<file path="src/rtl/seg_scan_driver_if.sv">
// rtl/seg_scan_driver_if.sv - display data/control bundle between counter logic and the digit scanner
interface seg_scan_driver_if #(
    parameter int NUM_DIGITS = 6
);
    logic [4*NUM_DIGITS-1:0] in_data;
    logic [NUM_DIGITS-1:0]   dp_in;
    logic                    en;
    logic                    lz_blank;
    logic [7:0]              seg_data;
    logic [NUM_DIGITS-1:0]   seg_position;
    logic                    frame_start;
`ifdef SEG_BLINK_EN
    logic [NUM_DIGITS-1:0]   blink_mask;

    modport master (
        output in_data, dp_in, en, lz_blank, blink_mask,
        input  seg_data, seg_position, frame_start
    );
    modport slave (
        input  in_data, dp_in, en, lz_blank, blink_mask,
        output seg_data, seg_position, frame_start
    );
`else
    modport master (
        output in_data, dp_in, en, lz_blank,
        input  seg_data, seg_position, frame_start
    );
    modport slave (
        input  in_data, dp_in, en, lz_blank,
        output seg_data, seg_position, frame_start
    );
`endif
endinterface

</file>
<file path="src/rtl/seg_scan_driver.sv">
// rtl/seg_scan_driver.sv - multiplexed 7-segment scanner with per-frame input snapshot
// Blinking of masked digits is compiled in when SEG_BLINK_EN is defined.
module seg_scan_driver #(
    parameter int NUM_DIGITS   = 6,
    parameter int SCAN_DIV     = 8000
`ifdef SEG_BLINK_EN
    ,
    parameter int BLINK_FRAMES = 64
`endif
) (
    input  logic             clk,
    input  logic             rst,
    seg_scan_driver_if.slave disp
);
    localparam int CNT_W = $clog2(SCAN_DIV);
    localparam int IDX_W = (NUM_DIGITS > 1) ? $clog2(NUM_DIGITS) : 1;
    localparam logic [CNT_W-1:0] CNT_LAST = CNT_W'(SCAN_DIV - 1);
    localparam logic [IDX_W-1:0] IDX_LAST = IDX_W'(NUM_DIGITS - 1);

    logic [CNT_W-1:0]        cnt_q, cnt_d;
    logic [IDX_W-1:0]        idx_q, idx_d;
    logic [4*NUM_DIGITS-1:0] shd_data_q, shd_data_d;
    logic [NUM_DIGITS-1:0]   shd_dp_q, shd_dp_d;
    logic [7:0]              seg_q, seg_d;
    logic [NUM_DIGITS-1:0]   pos_q, pos_d;
    logic                    fs_q, fs_d;

    logic                    tick;
    logic                    frame_tick;
    logic [IDX_W-1:0]        nxt;
    logic [4*NUM_DIGITS-1:0] src_data;
    logic [NUM_DIGITS-1:0]   src_dp;
    logic [NUM_DIGITS-1:0]   lead_zero;
    logic                    lz_run;
    logic [3:0]              digit;
    logic                    blank;

`ifdef SEG_BLINK_EN
    localparam int FC_W = $clog2(BLINK_FRAMES + 1);
    localparam logic [FC_W-1:0] FC_LAST = FC_W'(BLINK_FRAMES);

    logic [NUM_DIGITS-1:0] shd_blink_q, shd_blink_d;
    logic [NUM_DIGITS-1:0] src_blink;
    logic [FC_W-1:0]       fcnt_q, fcnt_d;
    logic                  phase_q, phase_d;
    logic                  phase_eff;
`endif

    function automatic logic [6:0] seg_code(input logic [3:0] v);
        case (v)
            4'd0:    seg_code = 7'b1111110;
            4'd1:    seg_code = 7'b0110000;
            4'd2:    seg_code = 7'b1101101;
            4'd3:    seg_code = 7'b1111001;
            4'd4:    seg_code = 7'b0110011;
            4'd5:    seg_code = 7'b1011011;
            4'd6:    seg_code = 7'b0011111;
            4'd7:    seg_code = 7'b1110000;
            4'd8:    seg_code = 7'b1111111;
            4'd9:    seg_code = 7'b1110011;
            default: seg_code = 7'b0000000;
        endcase
    endfunction

    always_comb begin
        cnt_d      = cnt_q;
        idx_d      = idx_q;
        shd_data_d = shd_data_q;
        shd_dp_d   = shd_dp_q;
        seg_d      = seg_q;
        pos_d      = pos_q;
        fs_d       = 1'b0;
        lead_zero  = '0;
        lz_run     = 1'b1;

        tick       = disp.en && (cnt_q == CNT_LAST);
        nxt        = (idx_q == IDX_LAST) ? '0 : idx_q + IDX_W'(1);
        frame_tick = tick && (nxt == '0);

        // Digit 0 of a new frame renders straight from the inputs being captured.
        src_data = frame_tick ? disp.in_data : shd_data_q;
        src_dp   = frame_tick ? disp.dp_in   : shd_dp_q;

        for (int k = NUM_DIGITS - 1; k >= 0; k--) begin
            lz_run       = lz_run & (src_data[4*k +: 4] == 4'd0);
            lead_zero[k] = lz_run;
        end

        digit = src_data[{nxt, 2'b00} +: 4];
        blank = disp.lz_blank && (nxt != '0) && lead_zero[nxt];

`ifdef SEG_BLINK_EN
        shd_blink_d = shd_blink_q;
        fcnt_d      = fcnt_q;
        phase_d     = phase_q;
        phase_eff   = phase_q;
        src_blink   = frame_tick ? disp.blink_mask : shd_blink_q;
        if (frame_tick) begin
            shd_blink_d = disp.blink_mask;
            if (fcnt_q == FC_LAST) begin
                phase_eff = ~phase_q;
                fcnt_d    = FC_W'(1);
            end else begin
                fcnt_d = fcnt_q + FC_W'(1);
            end
            phase_d = phase_eff;
        end
        blank = blank || (phase_eff && src_blink[nxt]);
`endif

        if (!disp.en) begin
            cnt_d = '0;
            idx_d = IDX_LAST;
            seg_d = '0;
            pos_d = '1;
        end else begin
            cnt_d = tick ? '0 : cnt_q + CNT_W'(1);
            if (tick) begin
                idx_d = nxt;
                if (frame_tick) begin
                    shd_data_d = disp.in_data;
                    shd_dp_d   = disp.dp_in;
                    fs_d       = 1'b1;
                end
                seg_d = blank ? 8'h00 : {seg_code(digit), src_dp[nxt]};
                pos_d = ~(NUM_DIGITS'(1) << nxt);
            end
        end
    end

    // idx resets to the last position so the first tick wraps onto digit 0.
    always_ff @(posedge clk or posedge rst) begin
        if (rst) begin
            cnt_q      <= '0;
            idx_q      <= IDX_LAST;
            shd_data_q <= '0;
            shd_dp_q   <= '0;
            seg_q      <= '0;
            pos_q      <= '1;
            fs_q       <= 1'b0;
        end else begin
            cnt_q      <= cnt_d;
            idx_q      <= idx_d;
            shd_data_q <= shd_data_d;
            shd_dp_q   <= shd_dp_d;
            seg_q      <= seg_d;
            pos_q      <= pos_d;
            fs_q       <= fs_d;
        end
    end

`ifdef SEG_BLINK_EN
    always_ff @(posedge clk or posedge rst) begin
        if (rst) begin
            shd_blink_q <= '0;
            fcnt_q      <= '0;
            phase_q     <= 1'b0;
        end else begin
            shd_blink_q <= shd_blink_d;
            fcnt_q      <= fcnt_d;
            phase_q     <= phase_d;
        end
    end
`endif

    assign disp.seg_data     = seg_q;
    assign disp.seg_position = pos_q;
    assign disp.frame_start  = fs_q;
endmodule

</file>
<file path="src/flat_wrapper.sv">
// flat-port wrapper written by rule: the top's interface ports become plain ports
module seg_scan_driver_flat 
#(
    parameter int NUM_DIGITS   = 6,
    parameter int SCAN_DIV     = 8000

)
  (clk, rst, disp_in_data, disp_dp_in, disp_en, disp_lz_blank, disp_seg_data, disp_seg_position, disp_frame_start);
  seg_scan_driver_if #(.NUM_DIGITS(NUM_DIGITS)) disp_i ();
  input  logic clk;
  input  logic rst;
  input wire logic [$bits(disp_i.in_data)-1:0] disp_in_data;
  input wire logic [$bits(disp_i.dp_in)-1:0] disp_dp_in;
  input wire logic [$bits(disp_i.en)-1:0] disp_en;
  input wire logic [$bits(disp_i.lz_blank)-1:0] disp_lz_blank;
  output wire logic [$bits(disp_i.seg_data)-1:0] disp_seg_data;
  output wire logic [$bits(disp_i.seg_position)-1:0] disp_seg_position;
  output wire logic [$bits(disp_i.frame_start)-1:0] disp_frame_start;
  assign disp_i.in_data = disp_in_data;
  assign disp_i.dp_in = disp_dp_in;
  assign disp_i.en = disp_en;
  assign disp_i.lz_blank = disp_lz_blank;
  assign disp_seg_data = disp_i.seg_data;
  assign disp_seg_position = disp_i.seg_position;
  assign disp_frame_start = disp_i.frame_start;
  seg_scan_driver #(.NUM_DIGITS(NUM_DIGITS), .SCAN_DIV(SCAN_DIV)) u_core (.clk(clk), .rst(rst), .disp(disp_i));
endmodule
</file>
<file path="config.mk">
export PLATFORM = ihp-sg13g2
export DESIGN_NAME = seg_scan_driver_flat
export DESIGN_NICKNAME = d
export VERILOG_FILES = /design/src/rtl/seg_scan_driver_if.sv /design/src/rtl/seg_scan_driver.sv /design/src/flat_wrapper.sv
export SDC_FILE = /design/constraint.sdc
export NUM_CORES = 1
export LEC_CHECK = 0
export ABC_AREA = 1
export BUFFER_PORTS_ARGS = -buffer_cell sg13g2_buf_2
export CAP_MARGIN = 30
export CORE_MARGIN = 18
export CORE_UTILIZATION = 45
export CTS_CLUSTER_SIZE = 4
export DETAILED_ROUTE_END_ITERATION = 10
export GPL_TIMING_DRIVEN = 1
export HOLD_SLACK_MARGIN = 0.1
export PLACE_DENSITY_LB_ADDON = 0.2
export SLEW_MARGIN = 20
export SYNTH_ARGS = -nofsm -noshare
export SYNTH_HDL_FRONTEND = slang
export SYNTH_SLANG_ARGS = --single-unit
</file>
<file path="constraint.sdc">
create_clock -name clk -period 2.1 [get_ports clk]
set_clock_uncertainty 0.05 [all_clocks]
set_input_delay 0.315 -clock clk [delete_from_list [all_inputs] [get_ports clk]]
set_output_delay 0.315 -clock clk [all_outputs]
set_load 0.005 [all_outputs]
</file>
# Yosys cells after proc, flatten, opt, wreduce, memory -nomap -nowiden
# Memories as Yosys holds them, arrays and structs flattened.
# Cells that the tools add are included.
# totals
input_bits	34
n_memories	1
register_bits	61
latch_bits	0
output_inout_bits	15
ramBits	0
wordCells	54
mem_bits_ro	112
# memory_table
memory	words	width	read_ports	rd_ports_with_merged_regs	wr	line_no	rtl
(no name shown)	16	7	1	0	0	seg_scan_driver.sv:50	case (v)
# op_classes
reduce_logical	13
multipliers	0
n_addsub	2
div_mod_pow	0
mux	19
eq_ne	3
n_lt_le_gt_ge	1
n_bitwise	6
shifts	2
# op_table
cell	count
$mux W13	2
$logic_not A4 Y1	6
$mux W24	1
$mux W8	3
$shiftx A24 B6 Y4	1
$mux W6	3
$add A13 B1 Y13 const B	1
$eq A13 B13 Y1 const B	1
$mux W3	3
$bmux W1 S3	2
$not A6 Y6	1
$shl A1 B3 Y6 const A	1
$and A1 B1 Y1	5
$mux W1	5
$logic_and A1 B1 Y1	4
$lt A3 B4 Y1 const B	1
$add A3 B1 Y3 const B	1
$eq A3 B3 Y1 const B	1
$logic_not A3 Y1	1
$reduce_bool A3 Y1	1
$ne A2 B1 Y1 const B	1
$reduce_and A2 Y1	1

# Depth between registers and ports, before layout
# Gate-level depths: netlist of run 1.
# depth
depth_word	17
ltp_mapped	20
ltp_nobuf	20

# Worst setup path after synthesis of run 1
# Ideal clock, no wire load.
# synth_timing
path_type	input port to flip-flop
startpoint	input disp_en
endpoint	register u_core.seg_q[4] (netlist: u_core.disp.seg_data[4])
stages	17
t_arrival_ns	1.549
n_path_buf	3
slack_ns	0.381
setup_time_ns	0.119
t_required_ns	1.931
cell_sequence	nand2_1 inv_1 nand2_1 nor2_1 nand4_1 buf_4 buf_4 buf_4 nand2b_1 nand2_1 o21ai_1 nor2b_2 a21oi_1 nand2_1 nand2_1 nand2_1 nand2_1
# synth_between
elab_chain_cells	15
word_cells_on_any_way	23
classes_between	1 x eq/ne; 1 x shift; 6 x mux; 5 x bitwise; 9 x reduce/logical; 1 x memory
# synth_rtl
item	line_no	rtl
start: declaration	flat_wrapper.sv:14	input wire logic [$bits(disp_i.en)-1:0] disp_en;
$logic_and A1 B1 Y1	seg_scan_driver.sv:76	tick = disp.en && (cnt_q == CNT_LAST);
$logic_and A1 B1 Y1	seg_scan_driver.sv:78	frame_tick = tick && (nxt == '0);
$mux W24	n/a	
$logic_not A4 Y1	seg_scan_driver.sv:85	lz_run = lz_run & (src_data[4*k +: 4] == 4'd0);
$and A1 B1 Y1 (5 in series)	seg_scan_driver.sv:85	
$bmux W1 S3	seg_scan_driver.sv:90	blank = disp.lz_blank && (nxt != '0) && lead_zero[nxt];
$mux W1 (not written as such)	seg_scan_driver.sv:90	
$logic_and A1 B1 Y1	seg_scan_driver.sv:90	
$mux W8	seg_scan_driver.sv:125	seg_d = blank ? 8'h00 : {seg_code(digit), src_dp[nxt]};
$mux W8	seg_scan_driver.sv:118	if (tick) begin
$mux W8	seg_scan_driver.sv:111	if (!disp.en) begin
end signal: assignment	seg_scan_driver.sv:146	seg_q <= seg_d;
end: declaration	seg_scan_driver.sv:24	logic [7:0] seg_q, seg_d;
# Several ways; a longest one is shown, not always the timed one. The select of a mux whose other input is x is not followed.
# A chain may end at the register's enable or synchronous reset.

# Worst setup path after layout of run 1
# layout_timing
startpoint	register u_core.cnt_q[0]
endpoint	register u_core.seg_q[4] (netlist: u_core.disp.seg_data[4])
# layout_between
elab_chain_cells	16
word_cells_on_any_way	24
classes_between	2 x eq/ne; 1 x shift; 6 x mux; 5 x bitwise; 9 x reduce/logical; 1 x memory
# layout_rtl
item	line_no	rtl
start: declaration	seg_scan_driver.sv:20	logic [CNT_W-1:0] cnt_q, cnt_d;
start signal: assignment	seg_scan_driver.sv:142	cnt_q <= cnt_d;
$eq A13 B13 Y1 *	seg_scan_driver.sv:76	
$logic_and A1 B1 Y1 *	seg_scan_driver.sv:76	
$logic_and A1 B1 Y1	seg_scan_driver.sv:78	
$mux W24	n/a	
$logic_not A4 Y1	seg_scan_driver.sv:85	
$and A1 B1 Y1 (5 in series)	seg_scan_driver.sv:85	
$bmux W1 S3	seg_scan_driver.sv:90	
$mux W1 (not written as such)	seg_scan_driver.sv:90	
$logic_and A1 B1 Y1	seg_scan_driver.sv:90	
$mux W8	seg_scan_driver.sv:125	
$mux W8	seg_scan_driver.sv:118	
$mux W8	seg_scan_driver.sv:111	
# Every way passes the cells marked *; elsewhere a longest branch is shown, timed or not. The select of a mux whose other input is x is not followed.

==> key figures, run 1 <==
Setup path
  • Worst r2r path cells: 16
  • Crit. End Element: flip-flop
  • Cell mode on critical path: nand2_1
  • Worst EP required: approximately 2300 ps
  • Critical path depth in cells: 16
  • Buf/Inv on CP: 3
  • CP Cell Sequence: nand3_1 -> nor3_2 -> nand4_1 -> buf_4 -> buf_2 -> o21ai_1 -> a21o_1 -> nor2_1 -> nor2b_2 -> inv_1 -> nand2_1 -> nand2_1 -> nand2_1 -> nand2_1 -> nand2_1 -> nand2_1
  • WS Path Type: flip-flop to flip-flop
  • Slowest cell on the critical path: dfrbpq_1
  • Crit start category: flip-flop
  • Critical Path Fanout Max: 8
  • CP arrival: between 2000 and 2500 ps
  • Max incr delay on CP: 210 ps
  • CP delay by family, top: simple AND/OR/NAND/NOR gates

Timing
  • Tcrit/Tclk final: 88.3%
  • Final hold vios: 0
  • FMAX: roughly 540 MHz
  • Max-fanout violation count: 1
  • Hold_ws: around 150 ps
  • Final slew viol count: 0
  • Rel. slew slack: between 80% and 90%
  • Slew @ Worst Pin: around 270 ps
  • Final Setup Violations: 0
  • Post-route minimum period: between 1500 and 2000 ps

Yosys
  • Post-synth top area cell: dfrbpq_1
  • Most frequent cells after synthesis: nand2_1, dfrbpq_1, inv_1, nor2_1, o21ai_1
  • Top cells by area, synth: dfrbpq_1, nand2_1, inv_1, o21ai_1, nor2_1
  • Syn Area/Cell: 14.5 um^2
  • Area fraction of the dominant cell type after synthesis: 52.7%
  • Post-synth net total: roughly 420
  • Ys flop type: dfrbpq_1
  • Synth unique cells: 26
  • Mapped Area: between 5000 and 6000 um^2
  • Sequential fraction of the synthesis area: between 50 and 60%
  • Register bit count reported by yosys: approximately 60
  • Synthesized instance count: 390
  • Synth warn: 1
  • Most frequent cell after synthesis: nand2_1

Clocking
  • Clk Latency, worst-skew pair: ~330 ps
  • TritonCTS clock tree: done
  • Post-CTS Hold Buffers: 0
  • Clock Sinks: between 60 and 70
  • CTS Buf Count: 17
  • H-Tree Depth: 4
  • Largest buffer count on any clock path: 2
  • Root buf cell: buf_4
  • Clock transition at path regs: around 30 ps

Hold path
  • WHS Path Cells: 3
  • HP Class: input port to flip-flop

Final layout
  • Layout cell share with drive strength beyond 1: 17.7%
  • Post-layout nets: around 510
  • ANT cells: 0
  • Synth-to-Final Area Change: 17.1%
  • Final Util: 54.2%

Drt
  • Average wire per standard cell: between 20 and 25 um
  • Vias/cell: 5.50
  • Final ANT Viol Nets: 0
  • Final WL: 10400 um
  • DRT Pass-1 Iters: 4
  • Vias: between 2000 and 3000
  • Drc violations: 0
  • Initial drt markers: around 120

Die
  • Number of core rows: 29
  • Starting Density: a little under half
  • I/O pin total: 49
  • Tap Cells: 0
  • Die ar.: ~22000 um^2
  • Core Area: ~12000 um^2
  • Die W: 148 um
  • Chip Height: around 150 um

Pwr
  • Static leakage: 376 nW
  • Power Dens Cells: ~390 nW/um^2
  • Max VDD drop: around 4.4 mV
  • Overall power: between 2 and 3 mW

Flow run
  • Max cap viols: 0

Run status
  • Violated checks: max-fanout violations
  • Outcome: finished, violations left

Global route
  • Antenna violations before repair: 0
  • Vias in the first global route: ~2900
  • GR Overflow Total: 0
  • GRT Total Usage: roughly 7%
  • First-pass GRT wire length: approximately 17000 um
  • Largest net degree at the start of global routing: 17

Place
  • Number of port buffers: 48
  • Placer Congestion: about 0.47
  • DP HPWL: roughly 8200 um
==> placed cells by master (no fill, tap or decap) <==
cell and n:
nand2b_1 20, nor3_2 2, a21oi_1 7, a21oi_2 4
nand4_1 2, a221oi_1 1, o21ai_1 30, buf_8 16
nand2_2 3, buf_1 25, nor2_1 37, nand3b_1 1
mux2_1 4, nor2b_2 3, a22oi_1 4, nand3_1 15
nand2b_2 2, buf_2 51, a21o_1 1, nor2_2 1
nand2_1 106, dfrbpq_1 61, nor2b_1 6, buf_4 3
inv_1 58, nor3_1 14, and2_1 2
==> through the flow <==
| step | cells | setup slack, ps | area [um^2] | setup TNS, ps |
|---|---|---|---|---|
| global route | 479 | -5.96 | 6640 | -5.96 |
| CTS | 477 | 192 | 6620 | 0 |
| global placement | 457 | 61.9 | 6210 | 0 |
| floorplan | 390 | 381 | 5670 | 0 |
| detailed placement | 457 | 43.2 | 6210 | 0 |
| finish | 479 | 246 | 6640 | 0 |
==> kinds of logic after synthesis <==
kind of cell / after synthesis / synth area share [%]
AND/OR/NAND/NOR: 214 / 30.6
AO/OA/AOI/OAI: 47 / 8.19
flip-flops: 61 / 52.7
buffers and inverters: 64 / 7.23
multiplexers: 4 / 1.28
==> flip-flops by register name (all words and copies together) (netlist names) <==
name,count
u_core.disp.seg_data,8
u_core.disp.seg_position,6
u_core.shd_dp_q,6
u_core.disp.frame_start,1
u_core.cnt_q,13
u_core.idx_q,3
u_core.shd_data_q,24
==> power by group <==
| part | switching, mW | internal, mW |
|---|---|---|
| clock network | 0.320 | 0.577 |
| logic | 0.0398 | 0.0329 |
| registers | 0.00535 | 1.59 |
==> final timing paths <==
path                                             start                     endpoint  slack (ps)
max reg2reg                            u_core.cnt_q[0]      u_core.disp.seg_data[4]         250
max                                    u_core.cnt_q[0]      u_core.disp.seg_data[4]         250
max in group asynchronous                          rst           u_core.shd_dp_q[5]        1210
min                                      disp_dp_in[0]           u_core.shd_dp_q[0]         150
min reg2reg                u_core.disp.seg_position[2]  u_core.disp.seg_position[2]         240
min in group asynchronous                          rst              u_core.cnt_q[8]         250
==> final cells by class <==
class	instances	area, um^2
fill	748	5620
sequential	61	2990
multi-input combinational	265	2270
timing repair buffer	78	673
clock buffer	17	392
inverter	55	299
clock inverter	3	16.3
==> tightest hold or removal path: stages <==
cell and delay, ps:
buf_2 60, o21ai_1 80, inv_1 40
==> timing repair <==
item	4_1_cts	5_1_grt
gates resized for setup	0	3
setup endpoints to repair	0	7
setup buffers	0	2
==> metal layers <==
layer   vias to the layer above  global-route usage (%)  wire length, um
Metal1                     1446                       -                -
Metal2                     1169                    16.9             5470
Metal3                       19                    11.6             4820
Metal4                        0                       0              142
Metal5                        -                       0                0
Note: power is estimated with default switching activity, not from simulation.
==> inputs of run 2 (changes only) <==
--- a/config.mk
+++ b/config.mk
@@ -14,7 +14,7 @@
 export DETAILED_ROUTE_END_ITERATION = 10
 export GPL_TIMING_DRIVEN = 1
 export HOLD_SLACK_MARGIN = 0.1
-export PLACE_DENSITY_LB_ADDON = 0.2
+export PLACE_DENSITY = 0.67
 export SLEW_MARGIN = 20
 export SYNTH_ARGS = -nofsm -noshare
 export SYNTH_HDL_FRONTEND = slang
==> run 2 against run 1 <==
  * The run still ends with max-fanout violations unresolved
  * Hold slack worse by 5.4 ps
  * Flip-flop and latch count stayed put
  * Sequential power hardly changed
  * Highest routed layer unchanged
==> key figures, run 2 (same netlist as run 1, synthesis figures left out) <==
Die
  • Number of core rows: 29 (unchanged)
  • Core Area: 12300 um^2 (unchanged)
  • Die ar.: 22000 um^2 (unchanged)
  • Chip Height: 148 um (unchanged)
  • Die W: 148 um (unchanged)
  • I/O pin total: 49 (unchanged)
  • Starting Density: 46.2% (unchanged)
  • Tap Cells: 0 (unchanged)

Run status
  • Violated checks: max-fanout violations
  • Outcome: finished, violations left

Pwr
  • Static leakage: 382 nW (+1.6%)
  • Power Dens Cells: 386 nW/um^2 (about the same)
  • Overall power: 2.57 mW (+0.25%)
  • Max VDD drop: 4.42 mV (-0.56%)

Hold path
  • WHS Path Cells: 2 (-1)
  • HP Class: input port to flip-flop
  • Source of the worst hold timing path: disp_dp_in[4]
  • Min-Delay Endpoint: u_core.shd_dp_q[4]

Setup path
  • R2R Setup Slk: 210 ps (-40 ps)
  • Crit start category: flip-flop
  • Crit. End Element: flip-flop
  • Worst EP required: 2270 ps (about the same)
  • Worst r2r dst: u_core.disp.seg_data[4]
  • WS Path Type: flip-flop to flip-flop
  • CP arrival: 2060 ps (+40 ps)
  • Critical Path Fanout Max: 7 (-1)
  • R2R Path Start: u_core.cnt_q[0]
  • Worst r2r path cells: 15 (-1)

Timing
  • Final setup TNS: 0 ps (unchanged)
  • Final slew viol count: 0 (unchanged)
  • Final hold vios: 0 (unchanged)
  • Max-fanout violation count: 1 (unchanged)
  • Post-route minimum period: 1890 ps (+38.3 ps)
  • Tcrit/Tclk final: 90.1% (+1.8 points)
  • FMAX: 528 MHz (-2.0%)
  • Final Setup Violations: 0 (unchanged)
  • RSZ-0062 raised after global routing: no
  • Hold_ws: 141 ps (-5.39 ps)
  • Slew @ Worst Pin: 264 ps (-10.7 ps)
  • Rel. slew slack: 89.5% (+0.43 points)

Drt
  • Metal4 WL: 77 um (-46%)
  • Drc violations: 0 (unchanged)
  • Final WL: 10600 um (+1.8%)
  • Final ANT Viol Nets: 0 (unchanged)
  • Routed Metal2 length: 5840 um (+6.8%)
  • Average wire per standard cell: 22.0 um (+1.1%)
  • Initial drt markers: 111 (-10%)
  • Vias: 2676 (+1.6%)
  • DRT Pass-1 Iters: 6 (+2)
  • Metal3 wire len: 4690 um (-2.5%)
  • Vias/cell: 5.55 (+0.96%)

Global route
  • GRT Total Usage: 7.05% (+0.060 points)
  • Antenna violations before repair: 0 (unchanged)
  • First-pass GRT wire length: 17100 um (-0.34%)
  • GR Overflow Total: 0 (unchanged)
  • Vias in the first global route: 2842 (-3.1%)
  • Largest net degree at the start of global routing: 17 (unchanged)

Place
  • Placer Congestion: 0.472 (about the same)
  • Number of port buffers: 48 (unchanged)
  • DP HPWL: 8210 um (-0.14%)

Clocking
  • Clk Latency, worst-skew pair: 340 ps (about the same)
  • TritonCTS clock tree: done
  • Clock transition at path regs: 30 ps (about the same)
  • H-Tree Depth: 4 (unchanged)
  • CTS Buf Count: 17 (unchanged)
  • Root buf cell: buf_4
  • Clock Sinks: 61 (unchanged)
  • Largest buffer count on any clock path: 2 (unchanged)

Final layout
  • Synth-to-Final Area Change: 17.4%
  • # fillers: 712 (-4.8%)
  • Layout cell share with drive strength beyond 1: 17.6% (-0.11 points)
  • Max FFs per register: 24 (unchanged)
  • Commonest cells after routing, fill and taps aside: nand2_1, dfrbpq_1, inv_1, buf_2, nor2_1
  • Most common cell after layout, fill and taps aside: nand2_1
  • Biggest register: u_core.shd_data_q
  • Post-layout nets: 515 (+0.59%)
  • ANT cells: 0 (unchanged)

Flow run
  • Max cap viols: 0 (unchanged)
[run 2: critical path, stage by stage, from the launching register on]
cell and delay (ps):
dfrbpq_1 200, nand3_1 120, nor3_2 140, nand4_1 160, buf_4 130, buf_2 100
o21ai_1 190, nand2_1 100, nor2b_1 110, nand2_1 50, nand2b_2 90, a21oi_2 100
nand2_1 90, nand2_1 60, nand2_1 50, nand2_1 40
[run 2: power breakdown]
part	switching (mW)	internal [mW]	total, mW
sequential	0.00551	1.59	1.59
combinational	0.0386	0.0329	0.0715
clock	0.327	0.578	0.905
[run 2: what timing repair did]
action                                  CTS  global route
resized for setup                         0             3
endpoints found under the setup margin    0             3
hold buffers                              0             0
hold endpoints to repair                  0             0
setup buffers                             0             5
[run 2: stage by stage]
stage	cells	instance area, um^2	setup slack [ps]	util (%)
6_report	482	6660	208	54.3
5_1_grt	482	6660	0.918	54.3
4_1_cts	477	6610	151	53.9
3_5_place_dp	457	6210	29.5	50.6
3_3_place_gp	457	6210	67.7	50.6
2_1_floorplan	390	5670	381	-
[run 2: worst max path at each step]
stage / end / cells past startpoint / start
after floorplan: u_core.disp.seg_data[4] / 17 / disp_en
after global placement: u_core.disp.seg_data[4] / 19 / disp_en
after detailed placement: u_core.disp.seg_data[3] / 18 / disp_en
after CTS: u_core.disp.seg_data[3] / 15 / u_core.cnt_q[0]
after global routing: u_core.disp.seg_data[4] / 17 / u_core.cnt_q[0]
final: u_core.disp.seg_data[4] / 15 / u_core.cnt_q[0]
[run 2: final cells by class]
type | count | area (um^2) | share of cell area, %
clock buffers | 17 | 392 | 5.89
clock inverters | 3 | 16.3 | 0.245
inverters | 55 | 299 | 4.50
multi-input cells | 265 | 2270 | 34.1
flip-flops and latches | 61 | 2990 | 44.9
repair buffers | 81 | 689 | 10.4
[run 2: per-layer routing]
metal	GRT usage [%]	share of wire (%)	up-vias
Metal5	0	0	-
Metal1	-	-	1451
Metal3	11.2	44	18
Metal2	17.7	55	1207
Metal4	0	0.73	0
==> inputs of run 3 (changes only) <==
--- a/config.mk
+++ b/config.mk
@@ -5,7 +5,6 @@
 export SDC_FILE = /design/constraint.sdc
 export NUM_CORES = 1
 export LEC_CHECK = 0
-export ABC_AREA = 1
 export BUFFER_PORTS_ARGS = -buffer_cell sg13g2_buf_2
 export CAP_MARGIN = 30
 export CORE_MARGIN = 18
==> run 3 against run 2 <==
  * The flow still finishes with violations (max-fanout violations)
  * Combinational power down 8.7%
  * Wire length down 7.3%
  * Final area about the same
  * Sequential power about the same
  * Final cell count down 18%
  * Clock-buffer cell count unchanged
  * Hold slack worse by 14 ps
  * Flip-flop and latch count unchanged
  * Global-route usage down 0.60 points
  * Synthesized cell count down 22%
  * Power down 1.2%
  * Synthesized area down 2.0%
  * Largest power group unchanged
==> key figures, run 3 <==
Die
  • Die W: 147 um (-0.78%)
  • Number of core rows: 29 (unchanged)
  • Chip Height: 147 um (-0.78%)
  • Core Area: 12100 um^2 (-1.3%)
  • Tap Cells: 0 (unchanged)
  • Starting Density: 45.9% (-0.36 points)
  • Die ar.: 21600 um^2 (-1.6%)
  • I/O pin total: 49 (unchanged)

Drt
  • Final WL: 9830 um (-7.3%)
  • DRT Pass-1 Iters: 4 (-2)
  • Vias/cell: 6.12 (+10%)
  • Metal3 wire len: 4290 um (-8.7%)
  • Final ANT Viol Nets: 0 (unchanged)
  • Routed Metal2 length: 5250 um (-10%)
  • Average wire per standard cell: 24.8 um (+13%)
  • Drc violations: 0 (unchanged)
  • Metal4 WL: 292 um (+280%)
  • Initial drt markers: 179 (+61%)
  • Vias: 2423 (-9.5%)

Clocking
  • CTS Buf Count: 17 (unchanged)
  • Clock Sinks: 61 (unchanged)
  • TritonCTS clock tree: done
  • H-Tree Depth: 4 (unchanged)
  • Root buf cell: buf_4
  • Resize count post-CTS: 0 (unchanged)
  • Largest buffer count on any clock path: 2 (unchanged)
  • Clock transition at path regs: 30 ps (about the same)
  • Clk Latency, worst-skew pair: 330 ps (about the same)

Timing
  • FMAX: 533 MHz (+0.94%)
  • Max-fanout violation count: 1 (unchanged)
  • Final Setup Violations: 0 (unchanged)
  • Final slew viol count: 0 (unchanged)
  • Rel. slew slack: 88.6% (-0.90 points)
  • Tcrit/Tclk final: 89.3% (-0.84 points)
  • Post-route minimum period: 1870 ps (-17.7 ps)
  • Final hold vios: 0 (unchanged)
  • Final setup TNS: 0 ps (unchanged)
  • Slew @ Worst Pin: 286 ps (+22.5 ps)
  • RSZ-0062 raised after global routing: no

Place
  • Placed cell area: 6070 um^2 (-2.2%)
  • Number of port buffers: 48 (unchanged)
  • DP HPWL: 7650 um (-6.9%)
  • Placer Congestion: 0.515 (+9.0%)

Global route
  • Largest net degree at the start of global routing: 17 (unchanged)
  • GRT Total Usage: 6.44% (-0.60 points)
  • First-pass GRT wire length: 15400 um (-10%)
  • Vias in the first global route: 2432 (-14%)
  • GR Overflow Total: 0 (unchanged)
  • Antenna violations before repair: 0 (unchanged)

Final layout
  • Commonest cells after routing, fill and taps aside: dfrbpq_1, buf_2, mux2_1, buf_1
  • Layout cell share with drive strength beyond 1: 17.7% (+0.042 points)
  • Final Instance Area: 6660 um^2 (about the same)
  • Post-layout nets: 429 (-17%)
  • Most common cell after layout, fill and taps aside: dfrbpq_1
  • ANT cells: 0 (unchanged)
  • Max FFs per register: 24 (unchanged)
  • Synth-to-Final Area Change: 19.9%
  • Biggest register: u_core.shd_data_q

Pwr
  • Max VDD drop: 8.04 mV (+82%)
  • Static leakage: 376 nW (-1.5%)
  • Power Dens Cells: 381 nW/um^2 (-1.3%)

Hold path
  • HP Class: input port to flip-flop

Yosys
  • Synth unique cells: 27 (+3.8%)
  • Synthesized instance count: 304 (-22%)
  • Post-synth net total: 338 (-20%)
  • Most frequent cell after synthesis: dfrbpq_1
  • Most frequent cells after synthesis: dfrbpq_1, mux2_1, o21ai_1, nand2_1, inv_1
  • Mapped Area: 5550 um^2 (-2.0%)
  • Post-synth top area cell: dfrbpq_1
  • Syn Area/Cell: 18.3 um^2 (+26%)
  • Area fraction of the dominant cell type after synthesis: 53.8% (+1.1 points)
  • Register bit count reported by yosys: 61 (unchanged)
  • Top cells by area, synth: dfrbpq_1, mux2_1, o21ai_1, nand2_1, xnor2_1
  • Ys flop type: dfrbpq_1
  • Synth warn: 1 (unchanged)
  • Sequential fraction of the synthesis area: 53.8% (+1.1 points)

Setup path
  • WS Path Type: flip-flop to flip-flop
  • Crit start category: flip-flop
  • Crit. End Element: flip-flop
  • CP arrival: 2040 ps (-20 ps)
  • Worst EP required: 2270 ps (about the same)
  • Critical Path Fanout Max: 8 (+1)

Run status
  • Violated checks: max-fanout violations
  • Outcome: finished, violations left

Flow run
  • Max cap viols: 0 (unchanged)
-- run 3: layout make-up --
type / count / area [um^2]
clock inverters: 3 / 16.3
clock buffers: 17 / 392
inverters: 19 / 103
multi-input cells: 204 / 2300
repair buffers: 92 / 856
fillers: 673 / 5450
flip-flops and latches: 61 / 2990
-- run 3: worst max-delay path, stage by stage, from the launching register on --
cell and delay [ps]:
dfrbpq_1 230, and4_2 240, and3_1 200, nand4_1 120, buf_4 110, buf_1 70
buf_2 110, nand4_1 50, and3_1 220, nor2_1 100, nor4_1 150, a21o_1 110
-- run 3: kinds of logic (layout without fill, tap and decap cells) --
family	count (synthesis)	count (layout)	share of synthesized area [%]
flops	61	61	53.8
simple gates	108	108	17.8
xor+xnor	13	13	3.40
buf+inv	39	131	4.74
compound gates	51	51	9.76
mux	32	32	10.5
-- run 3: per-stage QoR --
| stage | worst slack (ps) | power (mW) | util (%) | hold WS (ps) | instances |
|---|---|---|---|---|---|
| floorplan | 333 | 1.61 | - | 217 | 304 |
| global placement | 163 | 1.65 | 50.2 | 228 | 365 |
| detailed placement | 128 | 1.65 | 50.2 | 231 | 365 |
| CTS | 155 | 2.55 | 53.7 | 110 | 386 |
| global route | 92.3 | 2.61 | 55.0 | 103 | 396 |
| finish | 226 | 2.54 | 55.0 | 126 | 396 |
-- run 3: worst paths after layout --
kind | start | end | depth (start not counted) | slack, ps
worst min-delay path | disp_dp_in[3] | u_core.shd_dp_q[3] | 2 | 130
max in group asynchronous | rst | u_core.disp.seg_position[3] | 5 | 1310
min in group asynchronous | rst | u_core.shd_dp_q[5] | 3 | 280
worst max-delay path | u_core.cnt_q[0] | u_core.disp.seg_data[1] | 11 | 230
worst min register to register | u_core.disp.seg_data[4] | u_core.disp.seg_data[4] | 2 | 240
worst max register to register | u_core.cnt_q[0] | u_core.disp.seg_data[1] | 11 | 230
-- run 3: power breakdown --
| part | switching (mW) | internal, mW |
|---|---|---|
| clock | 0.317 | 0.577 |
| sequential | 0.00315 | 1.57 |
| combinational | 0.0311 | 0.0342 |
-- run 3: repair_timing --
| item | CTS | global route |
|---|---|---|
| endpoints found under the setup margin | 0 | 5 |
| setup buffers | 0 | 1 |
| hold buffers | 1 | 9 |
| endpoints found under the hold margin | 1 | 9 |
-- run 3: per-layer routing --
| metal | global-route usage, % | part of all wire (%) | vias to the layer above |
|---|---|---|---|
| Metal1 | - | - | 1284 |
| Metal2 | 16.1 | 53 | 1086 |
| Metal3 | 10.2 | 44 | 53 |
| Metal4 | 0.151 | 3.0 | 0 |
| Metal5 | 0 | 0 | - |
